`config.mk`:
```
export PLATFORM = asap7
export DESIGN_NAME = regfile_wb_arbiter_flat
export DESIGN_NICKNAME = d
export VERILOG_FILES = /design/src/rtl/regfile_wb_arbiter_if.sv /design/src/rtl/regfile_wb_arbiter.sv /design/src/flat_wrapper.sv
export SDC_FILE = /design/constraint.sdc
export NUM_CORES = 1
export LEC_CHECK = 0
export BUFFER_PORTS_ARGS = -buffer_cell BUFx4_ASAP7_75t_R
export CAP_MARGIN = 20
export CORE_MARGIN = 2.5
export CORE_UTILIZATION = 35
export CORNER = BC
export CTS_CLUSTER_DIAMETER = 10
export CTS_CLUSTER_SIZE = 40
export DETAILED_ROUTE_END_ITERATION = 10
export GPL_TIMING_DRIVEN = 0
export HOLD_SLACK_MARGIN = 8.0
export REMOVE_ABC_BUFFERS = 1
export SETUP_SLACK_MARGIN = 20.0
export SLEW_MARGIN = 25
export SYNTH_ARGS = -nofsm -noshare
export SYNTH_HDL_FRONTEND = slang
export SYNTH_SLANG_ARGS = --single-unit
export TNS_END_PERCENT = 20
```
`constraint.sdc`:
```
# times in ps, capacitances in fF
create_clock -name i_clk -period 311 [get_ports i_clk]
set_clock_uncertainty 5 [all_clocks]
set_input_delay 31.1 -clock i_clk [delete_from_list [all_inputs] [get_ports i_clk]]
set_output_delay 31.1 -clock i_clk [all_outputs]
set_load 3 [all_outputs]
```
`src/rtl/regfile_wb_arbiter_if.sv`:
```
// Writeback request, reservation, decode-hazard and register-file write signals
// shared between the execute/memory stages and the writeback arbiter.
interface regfile_wb_arbiter_if #(
    parameter int N = 32
);
    logic         alu_valid;
    logic [5:0]   alu_addr;
    logic [N-1:0] alu_data;
    logic         alu_ready;

    logic         mem_valid;
    logic [5:0]   mem_addr;
    logic [N-1:0] mem_data;
    logic         mem_ready;

    logic         rsv_valid;
    logic [5:0]   rsv_addr;
    logic         rsv_ready;

    logic [5:0]   rs1;
    logic [5:0]   rs2;
    logic         stall;
    logic [31:0]  busy;

    logic         regw;
    logic [5:0]   waddr;
    logic [N-1:0] wdata;

    modport master (
        output alu_valid, alu_addr, alu_data,
        input  alu_ready,
        output mem_valid, mem_addr, mem_data,
        input  mem_ready,
        output rsv_valid, rsv_addr,
        input  rsv_ready,
        output rs1, rs2,
        input  stall, busy,
        input  regw, waddr, wdata
    );

    modport slave (
        input  alu_valid, alu_addr, alu_data,
        output alu_ready,
        input  mem_valid, mem_addr, mem_data,
        output mem_ready,
        input  rsv_valid, rsv_addr,
        output rsv_ready,
        input  rs1, rs2,
        output stall, busy,
        output regw, waddr, wdata
    );
endinterface

```
`src/rtl/regfile_wb_arbiter.sv`:
```
// Round-robin share of the register-file write port between ALU and load writeback,
// with a registered write stage (1 cycle) and a pending-write scoreboard driving decode stall.
module regfile_wb_arbiter #(
    parameter int N = 32
) (
    input  logic              i_clk,
    input  logic              i_rst,
    regfile_wb_arbiter_if.slave bus
);
    typedef enum logic {
        LG_ALU = 1'b0,
        LG_MEM = 1'b1
    } grant_e;

    grant_e       r_last;
    grant_e       w_last_nxt;
    logic         w_gnt_alu;
    logic         w_gnt_mem;
    logic [5:0]   w_win_addr;
    logic [N-1:0] w_win_data;

    logic         r_regw;
    logic [5:0]   r_waddr;
    logic [N-1:0] r_wdata;

    logic [31:1]  r_pend;
    logic [31:0]  w_pend;
    logic [31:0]  w_set;
    logic [31:0]  w_clr;
    logic         w_rsv_ready;
    logic         w_unused_bits;

    always_ff @(posedge i_clk or posedge i_rst) begin
        if (i_rst) begin
            r_last <= LG_MEM;
        end else begin
            r_last <= w_last_nxt;
        end
    end

    // On a tie the requester that did not win last time gets the port.
    always_comb begin
        w_gnt_alu  = 1'b0;
        w_gnt_mem  = 1'b0;
        w_last_nxt = r_last;
        w_win_addr = bus.alu_addr;
        w_win_data = bus.alu_data;
        w_gnt_alu  = bus.alu_valid & (~bus.mem_valid | (r_last == LG_MEM));
        w_gnt_mem  = bus.mem_valid & ~w_gnt_alu;
        if (w_gnt_alu) begin
            w_last_nxt = LG_ALU;
        end else if (w_gnt_mem) begin
            w_last_nxt = LG_MEM;
            w_win_addr = bus.mem_addr;
            w_win_data = bus.mem_data;
        end
    end

    always_ff @(posedge i_clk or posedge i_rst) begin
        if (i_rst) begin
            r_regw  <= 1'b0;
            r_waddr <= '0;
            r_wdata <= '0;
        end else if (w_gnt_alu || w_gnt_mem) begin
            r_regw  <= (w_win_addr[4:0] != 5'd0);
            r_waddr <= w_win_addr;
            r_wdata <= w_win_data;
        end else begin
            r_regw  <= 1'b0;
        end
    end

    // x0 is never pending, so its slot is tied low rather than stored.
    always_comb begin
        w_pend      = {r_pend, 1'b0};
        w_rsv_ready = ~w_pend[bus.rsv_addr[4:0]];
        w_set       = '0;
        w_clr       = '0;
        if (bus.rsv_valid && w_rsv_ready && (bus.rsv_addr[4:0] != 5'd0)) begin
            w_set[bus.rsv_addr[4:0]] = 1'b1;
        end
        if (r_regw) begin
            w_clr[r_waddr[4:0]] = 1'b1;
        end
    end

    always_ff @(posedge i_clk or posedge i_rst) begin
        if (i_rst) begin
            r_pend <= '0;
        end else begin
            r_pend <= (r_pend & ~w_clr[31:1]) | w_set[31:1];
        end
    end

    assign bus.alu_ready = w_gnt_alu;
    assign bus.mem_ready = w_gnt_mem;
    assign bus.rsv_ready = w_rsv_ready;
    assign bus.busy      = w_pend;
    assign bus.stall     = (w_pend[bus.rs1[4:0]] & (bus.rs1[4:0] != 5'd0)) |
                           (w_pend[bus.rs2[4:0]] & (bus.rs2[4:0] != 5'd0));
    assign bus.regw      = r_regw;
    assign bus.waddr     = r_waddr;
    assign bus.wdata     = r_wdata;

    assign w_unused_bits = &{1'b0, bus.rsv_addr[5], bus.rs1[5], bus.rs2[5],
                             w_set[0], w_clr[0]};
endmodule
```
`src/flat_wrapper.sv`:
```
// flat-port wrapper written by rule: the top's interface ports become plain ports
module regfile_wb_arbiter_flat 
#(
    parameter int N = 32
)
  (i_clk, i_rst, bus_alu_valid, bus_alu_addr, bus_alu_data, bus_alu_ready, bus_mem_valid, bus_mem_addr, bus_mem_data, bus_mem_ready, bus_rsv_valid, bus_rsv_addr, bus_rsv_ready, bus_rs1, bus_rs2, bus_stall, bus_busy, bus_regw, bus_waddr, bus_wdata);
  regfile_wb_arbiter_if #(.N(N)) bus_i ();
  input  logic i_clk;
  input  logic i_rst;
  input wire logic [$bits(bus_i.alu_valid)-1:0] bus_alu_valid;
  input wire logic [$bits(bus_i.alu_addr)-1:0] bus_alu_addr;
  input wire logic [$bits(bus_i.alu_data)-1:0] bus_alu_data;
  output wire logic [$bits(bus_i.alu_ready)-1:0] bus_alu_ready;
  input wire logic [$bits(bus_i.mem_valid)-1:0] bus_mem_valid;
  input wire logic [$bits(bus_i.mem_addr)-1:0] bus_mem_addr;
  input wire logic [$bits(bus_i.mem_data)-1:0] bus_mem_data;
  output wire logic [$bits(bus_i.mem_ready)-1:0] bus_mem_ready;
  input wire logic [$bits(bus_i.rsv_valid)-1:0] bus_rsv_valid;
  input wire logic [$bits(bus_i.rsv_addr)-1:0] bus_rsv_addr;
  output wire logic [$bits(bus_i.rsv_ready)-1:0] bus_rsv_ready;
  input wire logic [$bits(bus_i.rs1)-1:0] bus_rs1;
  input wire logic [$bits(bus_i.rs2)-1:0] bus_rs2;
  output wire logic [$bits(bus_i.stall)-1:0] bus_stall;
  output wire logic [$bits(bus_i.busy)-1:0] bus_busy;
  output wire logic [$bits(bus_i.regw)-1:0] bus_regw;
  output wire logic [$bits(bus_i.waddr)-1:0] bus_waddr;
  output wire logic [$bits(bus_i.wdata)-1:0] bus_wdata;
  assign bus_i.alu_valid = bus_alu_valid;
  assign bus_i.alu_addr = bus_alu_addr;
  assign bus_i.alu_data = bus_alu_data;
  assign bus_alu_ready = bus_i.alu_ready;
  assign bus_i.mem_valid = bus_mem_valid;
  assign bus_i.mem_addr = bus_mem_addr;
  assign bus_i.mem_data = bus_mem_data;
  assign bus_mem_ready = bus_i.mem_ready;
  assign bus_i.rsv_valid = bus_rsv_valid;
  assign bus_i.rsv_addr = bus_rsv_addr;
  assign bus_rsv_ready = bus_i.rsv_ready;
  assign bus_i.rs1 = bus_rs1;
  assign bus_i.rs2 = bus_rs2;
  assign bus_stall = bus_i.stall;
  assign bus_busy = bus_i.busy;
  assign bus_regw = bus_i.regw;
  assign bus_waddr = bus_i.waddr;
  assign bus_wdata = bus_i.wdata;
  regfile_wb_arbiter #(.N(N)) u_core (.i_clk(i_clk), .i_rst(i_rst), .bus(bus_i));
endmodule
```
==> results.yml, run 1 <==
status:
  status: "finished clean"
hold_path:
  hp-class: "primary input to flip-flop"
  whs_endpoint: "u_core.bus.wdata[9]$_DFFE_PP0P_"
  whs_path_depth: 3
  hp-start: "bus_alu_data[9]"
placement:
  gp_congestion: 0.5449
  dpl_cell_area_um2: 93.63
  placedCellCount: 902
  hpwl_mm: 1.872
  io_buffers: 169
global_route:
  use_m4: 0.05776
  grtUsagem3: 0.1377
  grt_pass1_wl_mm: 3.603
  grt.busiest_layer: "M2"
  grt_usage: 0.07463
  grt_max_degree: 73
  grt-ovfl-total: 0
  m2_usage: 0.1495
  grt_pass1_vias: 6488
cells_and_area:
  final_core_util: 0.5014
  num-fill-cells: 1078
  multi_input_area_um2: 38.78
  antenna_cells: 0
  syn2layout_area_growth_pct: 38.30
  drive_gt1_frac: 0.4579
  regArea_um2: 26.91
  layout.cells.non_filler: 995
  fin_area_um2: 101.1
  final_nets: 985
detailed_routing:
  wirelength_mm: 2.441
  avgRoutedWirePerCell_um: 2.453
  ant_nets: 0
  drc_errors: 0
  via_per_inst: 7.098
  vias: 7063
  dr.pass1.iters: 4
  drt-initial-drc-count: 192
critical_path:
  crit_fanout: 12
  r2r-start: "u_core.r_last$_DFFE_PP1P_"
  reg2regPathDepth: 7
  critical_path_class: "flip-flop to output pin"
  r2r-end: "u_core.bus.regw$_DFF_PP0_"
  required_ps: 275
  cp-start-kind: "flip-flop"
  cp.arrival_ps: 250
  cp-end-kind: "output pin"
  r2r_slack_ps: 78
logic_synthesis:
  ys_warn_count: 1
  synth_top_cell_area_share: 0.3681
  ys_ff_latch: 71
  ys.flop_type: "DFFASRHQNx1"
  synth_commonest_cells: "INVx1 (91), AO21x1 (89), DFFASRHQNx1 (71)"
  synthTopCellsByArea: "DFFASRHQNx1 (37%), AO21x1 (11%), AO32x1 (7.0%)"
  async_flop_share: 1.000
  yosysMostFrequentCell: "INVx1"
  synth_top_cell_by_area: "DFFASRHQNx1"
  yosysUniqueCellTypes: 28
  ys_seq_area_frac: 0.3681
  syn_area_per_cell_um2: 0.1223
  synthCells: 598
  syn_area_um2: 73.12
power:
  power_density_mw_per_mm2: 14400
  power.leakage_uw: 0.05445
  peakVddDrop_mv: 3.596
clocking:
  insertion_delay_ps: 48
  h-tree-depth: 3
  cts.reportedPaths.clkPinSlew_ps: 19
  cts_root_buf: "BUFx4"
  clock-sinks: 71
  numCtsBuffers: 9
  clk_path_buf_depth: 2
  cts_tree: "done"
sta:
  relSlewSlack: 0.3869
  hold_slack_ps: 9.869
  finalMaxSlewViolations: 0
  fmax_mhz: 3492
  setup-violations-final: 0
  worst_pin_slew_ps: 196.2
  min_period_over_period: 0.9208
  final_hold_viol_count: 0
  finalCriticalPeriod_ps: 286.4
  rsz0062_at_grt: "true"
die:
  die_area_um2: 378.4
  core_um2: 201.7
  die_h_um: 19.45
  io_pins: 174
  initial_core_util: 0.3626
  die_w_um: 19.45
  num_rows: 52
job:
  maxCapViolations: 0
==> placed cells by master (no fill, tap or decap), drive strengths merged <==
cell | synthesis | final
INV | 91 | 93
OR2 | 20 | 20
OR4 | 7 | 7
AO21 | 89 | 89
AND5 | 1 | 2
AO32 | 62 | 62
OA21 | 10 | 10
AOI21 | 1 | 1
NAND2 | 46 | 46
AOI221 | 2 | 2
OAI21 | 4 | 4
AO221 | 3 | 3
NOR2 | 5 | 5
AND2 | 56 | 56
TIEHI | 1 | 71
OR3 | 26 | 26
AOI22 | 2 | 2
TIELO | 1 | 1
DFFASRHQN | 71 | 71
AND4 | 2 | 2
AND3 | 21 | 21
OA211 | 36 | 36
BUF | 41 | 261
==> critical path, stage by stage, from the launching register on <==
cell and delay (ps):
DFFASRHQNx1 57, NAND2x1 8, OA211x2 27, AO21x1 18, AOI22x1 14, AND5x2 37, AND2x2 19, BUFx4 19
==> layer usage <==
layer  wire, um  part of all wire
M6            0                 0
M5          103             0.042
M3         1085              0.44
M4          439              0.18
M7            0                 0
M2          812              0.33
==> cell families (layout without fill, tap and decap cells) <==
| kind of cell | after synthesis | count (layout) | synth area share |
|---|---|---|---|
| compound gates | 209 | 209 | 0.3039 |
| buf+inv | 132 | 354 | 0.1021 |
| flops | 71 | 71 | 0.3681 |
| other cells | 2 | 72 | 0.001196 |
| simple gates | 184 | 185 | 0.2247 |
==> final cells by class <==
class	instances	area share
clock inverters	2	0.001442
flip-flops and latches	71	0.2661
multi-input cells	394	0.3835
repair buffers	247	0.2317
tie cells	72	0.03114
well taps	104	0.02999
clock buffers	14	0.01586
inverters	91	0.04022
==> flip-flops by register name, summed over array words and instances (netlist names) <==
name,cells
u_core.bus.waddr,6
u_core.bus.regw,1
u_core.bus.wdata,32
u_core.r_pend,31
u_core.r_last,1
==> worst max path at each step <==
| stage | from | to | slack (ps) |
|---|---|---|---|
| 6_report | u_core.r_pend[3]$_DFF_PP0_ | bus_rsv_ready | 25 |
| 3_5_place_dp | u_core.r_last$_DFFE_PP1P_ | u_core.bus.regw$_DFF_PP0_ | -52 |
| 3_3_place_gp | u_core.r_last$_DFFE_PP1P_ | u_core.bus.regw$_DFF_PP0_ | -47 |
| 5_1_grt | u_core.r_pend[3]$_DFF_PP0_ | bus_rsv_ready | 18 |
| 2_1_floorplan | u_core.r_last$_DFFE_PP1P_ | u_core.bus.regw$_DFF_PP0_ | -2 |
| 4_1_cts | u_core.r_last$_DFFE_PP1P_ | bus_mem_ready | 18 |
==> where the power goes <==
group          switching, uW  internal [uW]
Clock                    126            128
Combinational            345            385
Sequential              70.9            402
Total                    542            914
==> metrics by stage <==
| step | worst slack (ps) | TNS (ps) | power [uW] |
|---|---|---|---|
| floorplan | -2.327 | -2.327 | 908.8 |
| global placement | -47.12 | -248.9 | 1187 |
| detailed placement | -51.97 | -399.7 | 1192 |
| CTS | 17.88 | 0 | 1461 |
| global route | 17.98 | 0 | 1506 |
| finish | 24.64 | 0 | 1456 |
==> timing repair <==
action	in CTS	in global routing
setup endpoints to repair	41	2
setup buffers	0	0
resized for setup	4	2
hold endpoints to repair	57	9
cloned	1	0
hold buffers	68	8
Note: power is estimated with default switching activity, not from simulation.
==> run 2, diff against run 1 <==
ABC_AREA = 1   (was not set)
CELL_PAD_IN_SITES_DETAIL_PLACEMENT = 1   (was not set)
CELL_PAD_IN_SITES_GLOBAL_PLACEMENT = 2   (was not set)
MAX_ROUTING_LAYER = M5   (was not set)
PLACE_DENSITY_LB_ADDON = 0.1   (was not set)
==> run 2 against run 1 <==
Net effect:
- sequential power increased by 22%
- largest cell class unchanged
- count of clock-buffer cells in the layout rose by 1
- critical endpoint is now bus_stall
- utilization rose by 1.3 points
- fmax rose by 7.9%
- sequential share of layout area shrank 0.65 points
- die area decreased by 0.22%
==> results.yml, run 2 <==
die:
  core_um2: 201.7
  io_pins: 174
  die_h_um: 19.43
  die_w_um: 19.43
  initial_core_util: 0.3615
  die_area_um2: 377.6
  num_rows: 52
sta:
  relSlewSlack: 0.5692
  rsz0062_at_grt: "false"
  fmax_mhz: 3768
  final_hold_viol_count: 0
  min_period_over_period: 0.8534
  setup_tns_ps: 0
  finalMaxSlewViolations: 0
  setup-violations-final: 0
  finalCriticalPeriod_ps: 265.4
  worst_pin_slew_ps: 137.9
clocking:
  numCtsBuffers: 9
  insertion_delay_ps: 48
  cts_tree: "done"
  cts_setup_buffers: 0
  cts.reportedPaths.clkPinSlew_ps: 17
  clock-sinks: 71
  h-tree-depth: 3
  clk_path_buf_depth: 2
  cts_root_buf: "BUFx4"
logic_synthesis:
  synth_top_cell_by_area: "DFFASRHQNx1"
  async_flop_share: 1.000
  synthCells: 581
  synth_top_cell_area_share: 0.3692
  syn_area_um2: 72.90
  ys_warn_count: 1
  synthTopCellsByArea: "DFFASRHQNx1 (37%), OAI21x1 (8.8%), AO21x1 (7.8%)"
  ys_ff_latch: 71
  ys_seq_area_frac: 0.3692
  ys.flop_type: "DFFASRHQNx1"
  synth_commonest_cells: "INVx1 (99), DFFASRHQNx1 (71), AO21x1 (65)"
  yosysMostFrequentCell: "INVx1"
  syn_area_per_cell_um2: 0.1255
  yosysUniqueCellTypes: 26
detailed_routing:
  vias: 6482
  ant_nets: 0
  drt-initial-drc-count: 162
  dr.pass1.iters: 4
  avgRoutedWirePerCell_um: 2.447
  via_per_inst: 6.380
  wirelength_mm: 2.486
  drc_errors: 0
power:
  power.leakage_uw: 0.05235
  p_clk_frac: 0.157
  peakVddDrop_mv: 3.869
  pwr-share-seq: 0.334
  p_comb_frac: 0.509
  internal_power_uw: 1029
  power_density_mw_per_mm2: 16680
  p_switching_uw: 700.0
  p_sw_frac: 0.4048
cells_and_area:
  fin_area_um2: 103.7
  syn2layout_area_growth_pct: 42.22
  layout_commonest_cell: "BUFx4"
  drive_gt1_frac: 0.3904
  largest_reg_flops: 32
  final_nets: 1006
  antenna_cells: 0
  final_cell_mix: "BUFx4 (178), BUFx2 (101), INVx1 (97)"
global_route:
  grt_usage: 0.1016
  grt_max_degree: 46
  grt_pass1_vias: 6538
  grt_pass1_wl_mm: 3.749
  grt-ovfl-total: 0
status:
  status: "finished clean"
placement:
  hpwl_mm: 1.933
  io_buffers: 169
  gp_congestion: 0.5872
  dpl_cell_area_um2: 94.19
job:
  maxCapViolations: 0
critical_path:
  crit_buf_inv: 3
  max_stage_delay_ps: 52
  cp-end-kind: "output pin"
  cp-start-kind: "primary input"
  critical_path_class: "primary input to output pin"
  cp.arrival_ps: 229
  cp_top_family: "buffers and inverters"
  crit_fanout: 16
  crit_slowest_cell: "INVx1"
  required_ps: 275
  critical_path.cell_chain: "BUFx4 > INVx1 > OA21x2 > OA21x2 > NOR2x1 > OAI21x1 > AOI21x1 > NOR2x1 > NAND2x1 > BUFx4"
hold_path:
  hp-class: "primary input to flip-flop"
[run 2: cell count changes in the layout (fill, tap and decap cells not counted), moves of 18 or more]
cell | previous run | this run
OAI21x1 | 4 | 55
NOR2x1 | 5 | 53
AO32x1 | 44 | 0
OA211x2 | 36 | 0
AO221x1 | 3 | 33
AOI21x1 | 1 | 26
OR3x1 | 26 | 2
AO21x1 | 88 | 65
BUFx2 | 79 | 101
OR2x2 | 20 | 0
AO32x2 | 18 | 0
[run 2: power by group through the flow]
stage / clock network, uW / registers [uW] / logic, uW
final: 272 / 577 / 880
after global routing: 284 / 587 / 926
after CTS: 275 / 578 / 887
after detailed placement: 0 / 587 / 851
after global placement: 0 / 588 / 836
after floorplan: 0 / 554 / 554
[run 2: what timing repair did]
action,4_1_cts,5_1_grt
setup endpoints to repair,1,0
resized for setup,1,0
endpoints found under the hold margin,51,7
hold buffers,91,7
[run 2: worst paths after layout]
path                                              endpoint                        start  slack (ps)  cells past startpoint
max reg2reg                     u_core.r_pend[8]$_DFF_PP0_  u_core.r_pend[26]$_DFF_PP0_          77                      8
min reg2reg                      u_core.r_last$_DFFE_PP1P_    u_core.r_last$_DFFE_PP1P_          47                      2
max in group asynchronous        u_core.r_last$_DFFE_PP1P_                        i_rst         223                      5
max                                              bus_stall                   bus_rs1[0]          46                     10
min in group asynchronous      u_core.r_pend[22]$_DFF_PP0_                        i_rst          18                      4
min                        u_core.bus.waddr[1]$_DFFE_PP0P_              bus_mem_addr[1]          10                      4
[run 2: metal layers]
metal | routed length, um | up-vias | global-route usage | share of wire
M7 | 0 | - | - | 0
M6 | 0 | 0 | - | 0
M5 | 90 | 0 | 0.02243 | 0.036
M4 | 346 | 80 | 0.05410 | 0.14
M3 | 1161 | 374 | 0.1532 | 0.47
M2 | 888 | 3540 | 0.1522 | 0.36
M1 | - | 2488 | - | -
[run 2: cell type report]
type                            count  area, um2
Tap cell                          104      3.033
Clock buffer                       15      1.837
Timing Repair Buffer              271      25.44
Clock inverter                      1    0.08748
Inverter                          101      4.564
Tie cell                           72      3.149
Multi-Input combinational cell    381      38.65
Sequential cell                    71      26.91
Fill cell                        1491      97.99
[run 2: cell families (layout without fill, tap and decap cells)]
logic type	count (synthesis)	after routing	synth area share
AO/OA/AOI/OAI	203	203	0.3094
buffers and inverters	127	388	0.09940
flip-flops	71	71	0.3692
other	2	72	0.001200
AND/OR/NAND/NOR	178	178	0.2208
[run 2: worst register-to-register path, delay by kind of cell, from the launching register on]
kind            cells  stage delay (ps)
compound gates      3               52
flops               1               59
simple gates        5              111
[run 2: per-stage QoR]
step	utilization	hold WS, ps	std cells	worst slack (ps)	total power, uW
floorplan	-	30.16	625	87.86	1108
global placement	0.4638	46.12	898	22.26	1424
detailed placement	0.4670	45.79	900	33.35	1438
CTS	0.5095	8.090	1007	47.53	1740
global route	0.5141	8.176	1016	38.94	1797
finish	0.5141	9.840	1016	45.58	1729
==> run 3, diff against run 2 <==
PLACE_DENSITY = 0.95   (was not set)
PLACE_DENSITY_LB_ADDON = not set   (was 0.1)
==> run 3 against run 2 <==
Net effect:
- cell count shrank 1.5%
- wire length up 6.2%
- die area stayed put
- fmax is essentially flat
- largest cell class unchanged
- critical endpoint unchanged
==> results.yml, run 3 (synthesis gave the netlist of run 2 again) <==
status:
  status: "finished clean"
clocking:
  clock-sinks: 71
  cts_root_buf: "BUFx4"
  clk_path_buf_depth: 2
  numCtsBuffers: 9
  insertion_delay_ps: 48
  cts.reportedPaths.clkPinSlew_ps: 19
  cts_setup_buffers: 0
  cts_tree: "done"
  h-tree-depth: 3
power:
  p_total_uw: 1713
  peakVddDrop_mv: 3.898
  power.leakage_uw: 0.05156
  power_density_mw_per_mm2: 16720
global_route:
  grt-ovfl-total: 0
  grt_pass1_vias: 6421
  grt_usage: 0.1061
  grt_pass1_wl_mm: 3.907
  grt_max_degree: 46
detailed_routing:
  wirelength_mm: 2.639
  drt-initial-drc-count: 162
  via_per_inst: 6.677
  avgRoutedWirePerCell_um: 2.636
  m4WireLength_um: 474
  drc_errors: 0
  m2Wirelength_um: 970
  dr.pass1.iters: 4
  vias: 6684
  wl_m3_mm: 1.161
  ant_nets: 0
die:
  die_area_um2: 377.6
  die_w_um: 19.43
  num_rows: 52
  die_h_um: 19.43
  initial_core_util: 0.3615
  io_pins: 174
  core_um2: 201.7
hold_path:
  hp-class: "primary input to flip-flop"
cells_and_area:
  final_nets: 992
  antenna_cells: 0
  layout.cells.non_filler: 1001
  drive_gt1_frac: 0.3802
  layout_commonest_cell: "BUFx4"
  final_cell_mix: "BUFx4 (178), INVx1 (97), BUFx2 (84)"
  largest_reg_flops: 32
  syn2layout_area_growth_pct: 40.54
placement:
  io_buffers: 169
  dp_worst_setup_slack_ps: 41.86
  hpwl_mm: 1.966
  placedCellCount: 900
  gp_congestion: 0.6425
critical_path:
  crit_fanout: 16
  cp-end-kind: "output pin"
  cp.arrival_ps: 229
  required_ps: 275
  critical_path_class: "primary input to output pin"
  cp-start-kind: "primary input"
sta:
  fmax_mhz: 3770
  min_period_over_period: 0.8528
  relSlewSlack: 0.6174
  finalMaxSlewViolations: 0
  timing.final.ws_setup_ps: 45.78
  setup-violations-final: 0
  worst_pin_slew_ps: 122.4
  final_hold_viol_count: 0
  finalCriticalPeriod_ps: 265.2
  setup_tns_ps: 0
  rsz0062_at_grt: "false"
job:
  maxCapViolations: 0
[run 3: cell count changes in the layout (fill, tap and decap cells not counted)]
cell / change
BUFx2: -17
INVx3: +2
BUFx12: -1
INVx5: +1
[run 3: worst max-delay path: stages]
cell and delay (ps):
BUFx4 25, INVx1 52, OA21x2 30, OA21x2 16, NOR2x1 9, OAI21x1 11
AOI21x1 9, NOR2x1 10, NAND2x1 6, BUFx4 20
[run 3: path summary, 6_finish.rpt]
path | from | endpoint | slack [ps] | cells after the start
worst max-delay path | bus_rs1[0] | bus_stall | 46 | 10
worst min-delay path | bus_alu_data[11] | u_core.bus.wdata[11]$_DFFE_PP0P_ | 10 | 3
worst max register to register | u_core.r_pend[4]$_DFF_PP0_ | u_core.r_pend[26]$_DFF_PP0_ | 82 | 8
worst min register to register | u_core.r_pend[14]$_DFF_PP0_ | u_core.r_pend[14]$_DFF_PP0_ | 48 | 2
max in group asynchronous | i_rst | u_core.r_last$_DFFE_PP1P_ | 223 | 4
min in group asynchronous | i_rst | u_core.bus.wdata[29]$_DFFE_PP0P_ | 11 | 3
[run 3: final cells by class]
type / count / area [um2]
Fill cell: 1457 / 99.22
Multi-Input combinational cell: 381 / 38.65
Sequential cell: 71 / 26.91
Timing Repair Buffer: 257 / 24.42
Inverter: 101 / 4.564
Tie cell: 72 / 3.149
Tap cell: 104 / 3.033
Clock buffer: 11 / 1.385
Clock inverter: 4 / 0.3353
[run 3: timing repair]
item,CTS,global route
hold endpoints to repair,56,2
endpoints found under the setup margin,1,0
resized for setup,1,0
hold buffers,82,2
[run 3: per-layer routing]
layer  share of wire  global-route usage
M3              0.44              0.1495
M7                 0                   -
M2              0.37              0.1742
M6                 0                   -
M5             0.012            0.009389
M4              0.18             0.06711
[run 3: metrics by stage]
step | hold slack [ps] | utilization | cell area [um2]
detailed placement | 46.88 | 0.4670 | 94.19
CTS | 8.319 | 0.5053 | 101.9
global route | 8.022 | 0.5080 | 102.5
global placement | 46.92 | 0.4638 | 93.53
floorplan | 30.16 | - | 73.25
finish | 9.789 | 0.5080 | 102.5
[run 3: power by group]
part	internal, uW	switching (uW)
sequential	444	136
combinational	435	451
clock	120	128
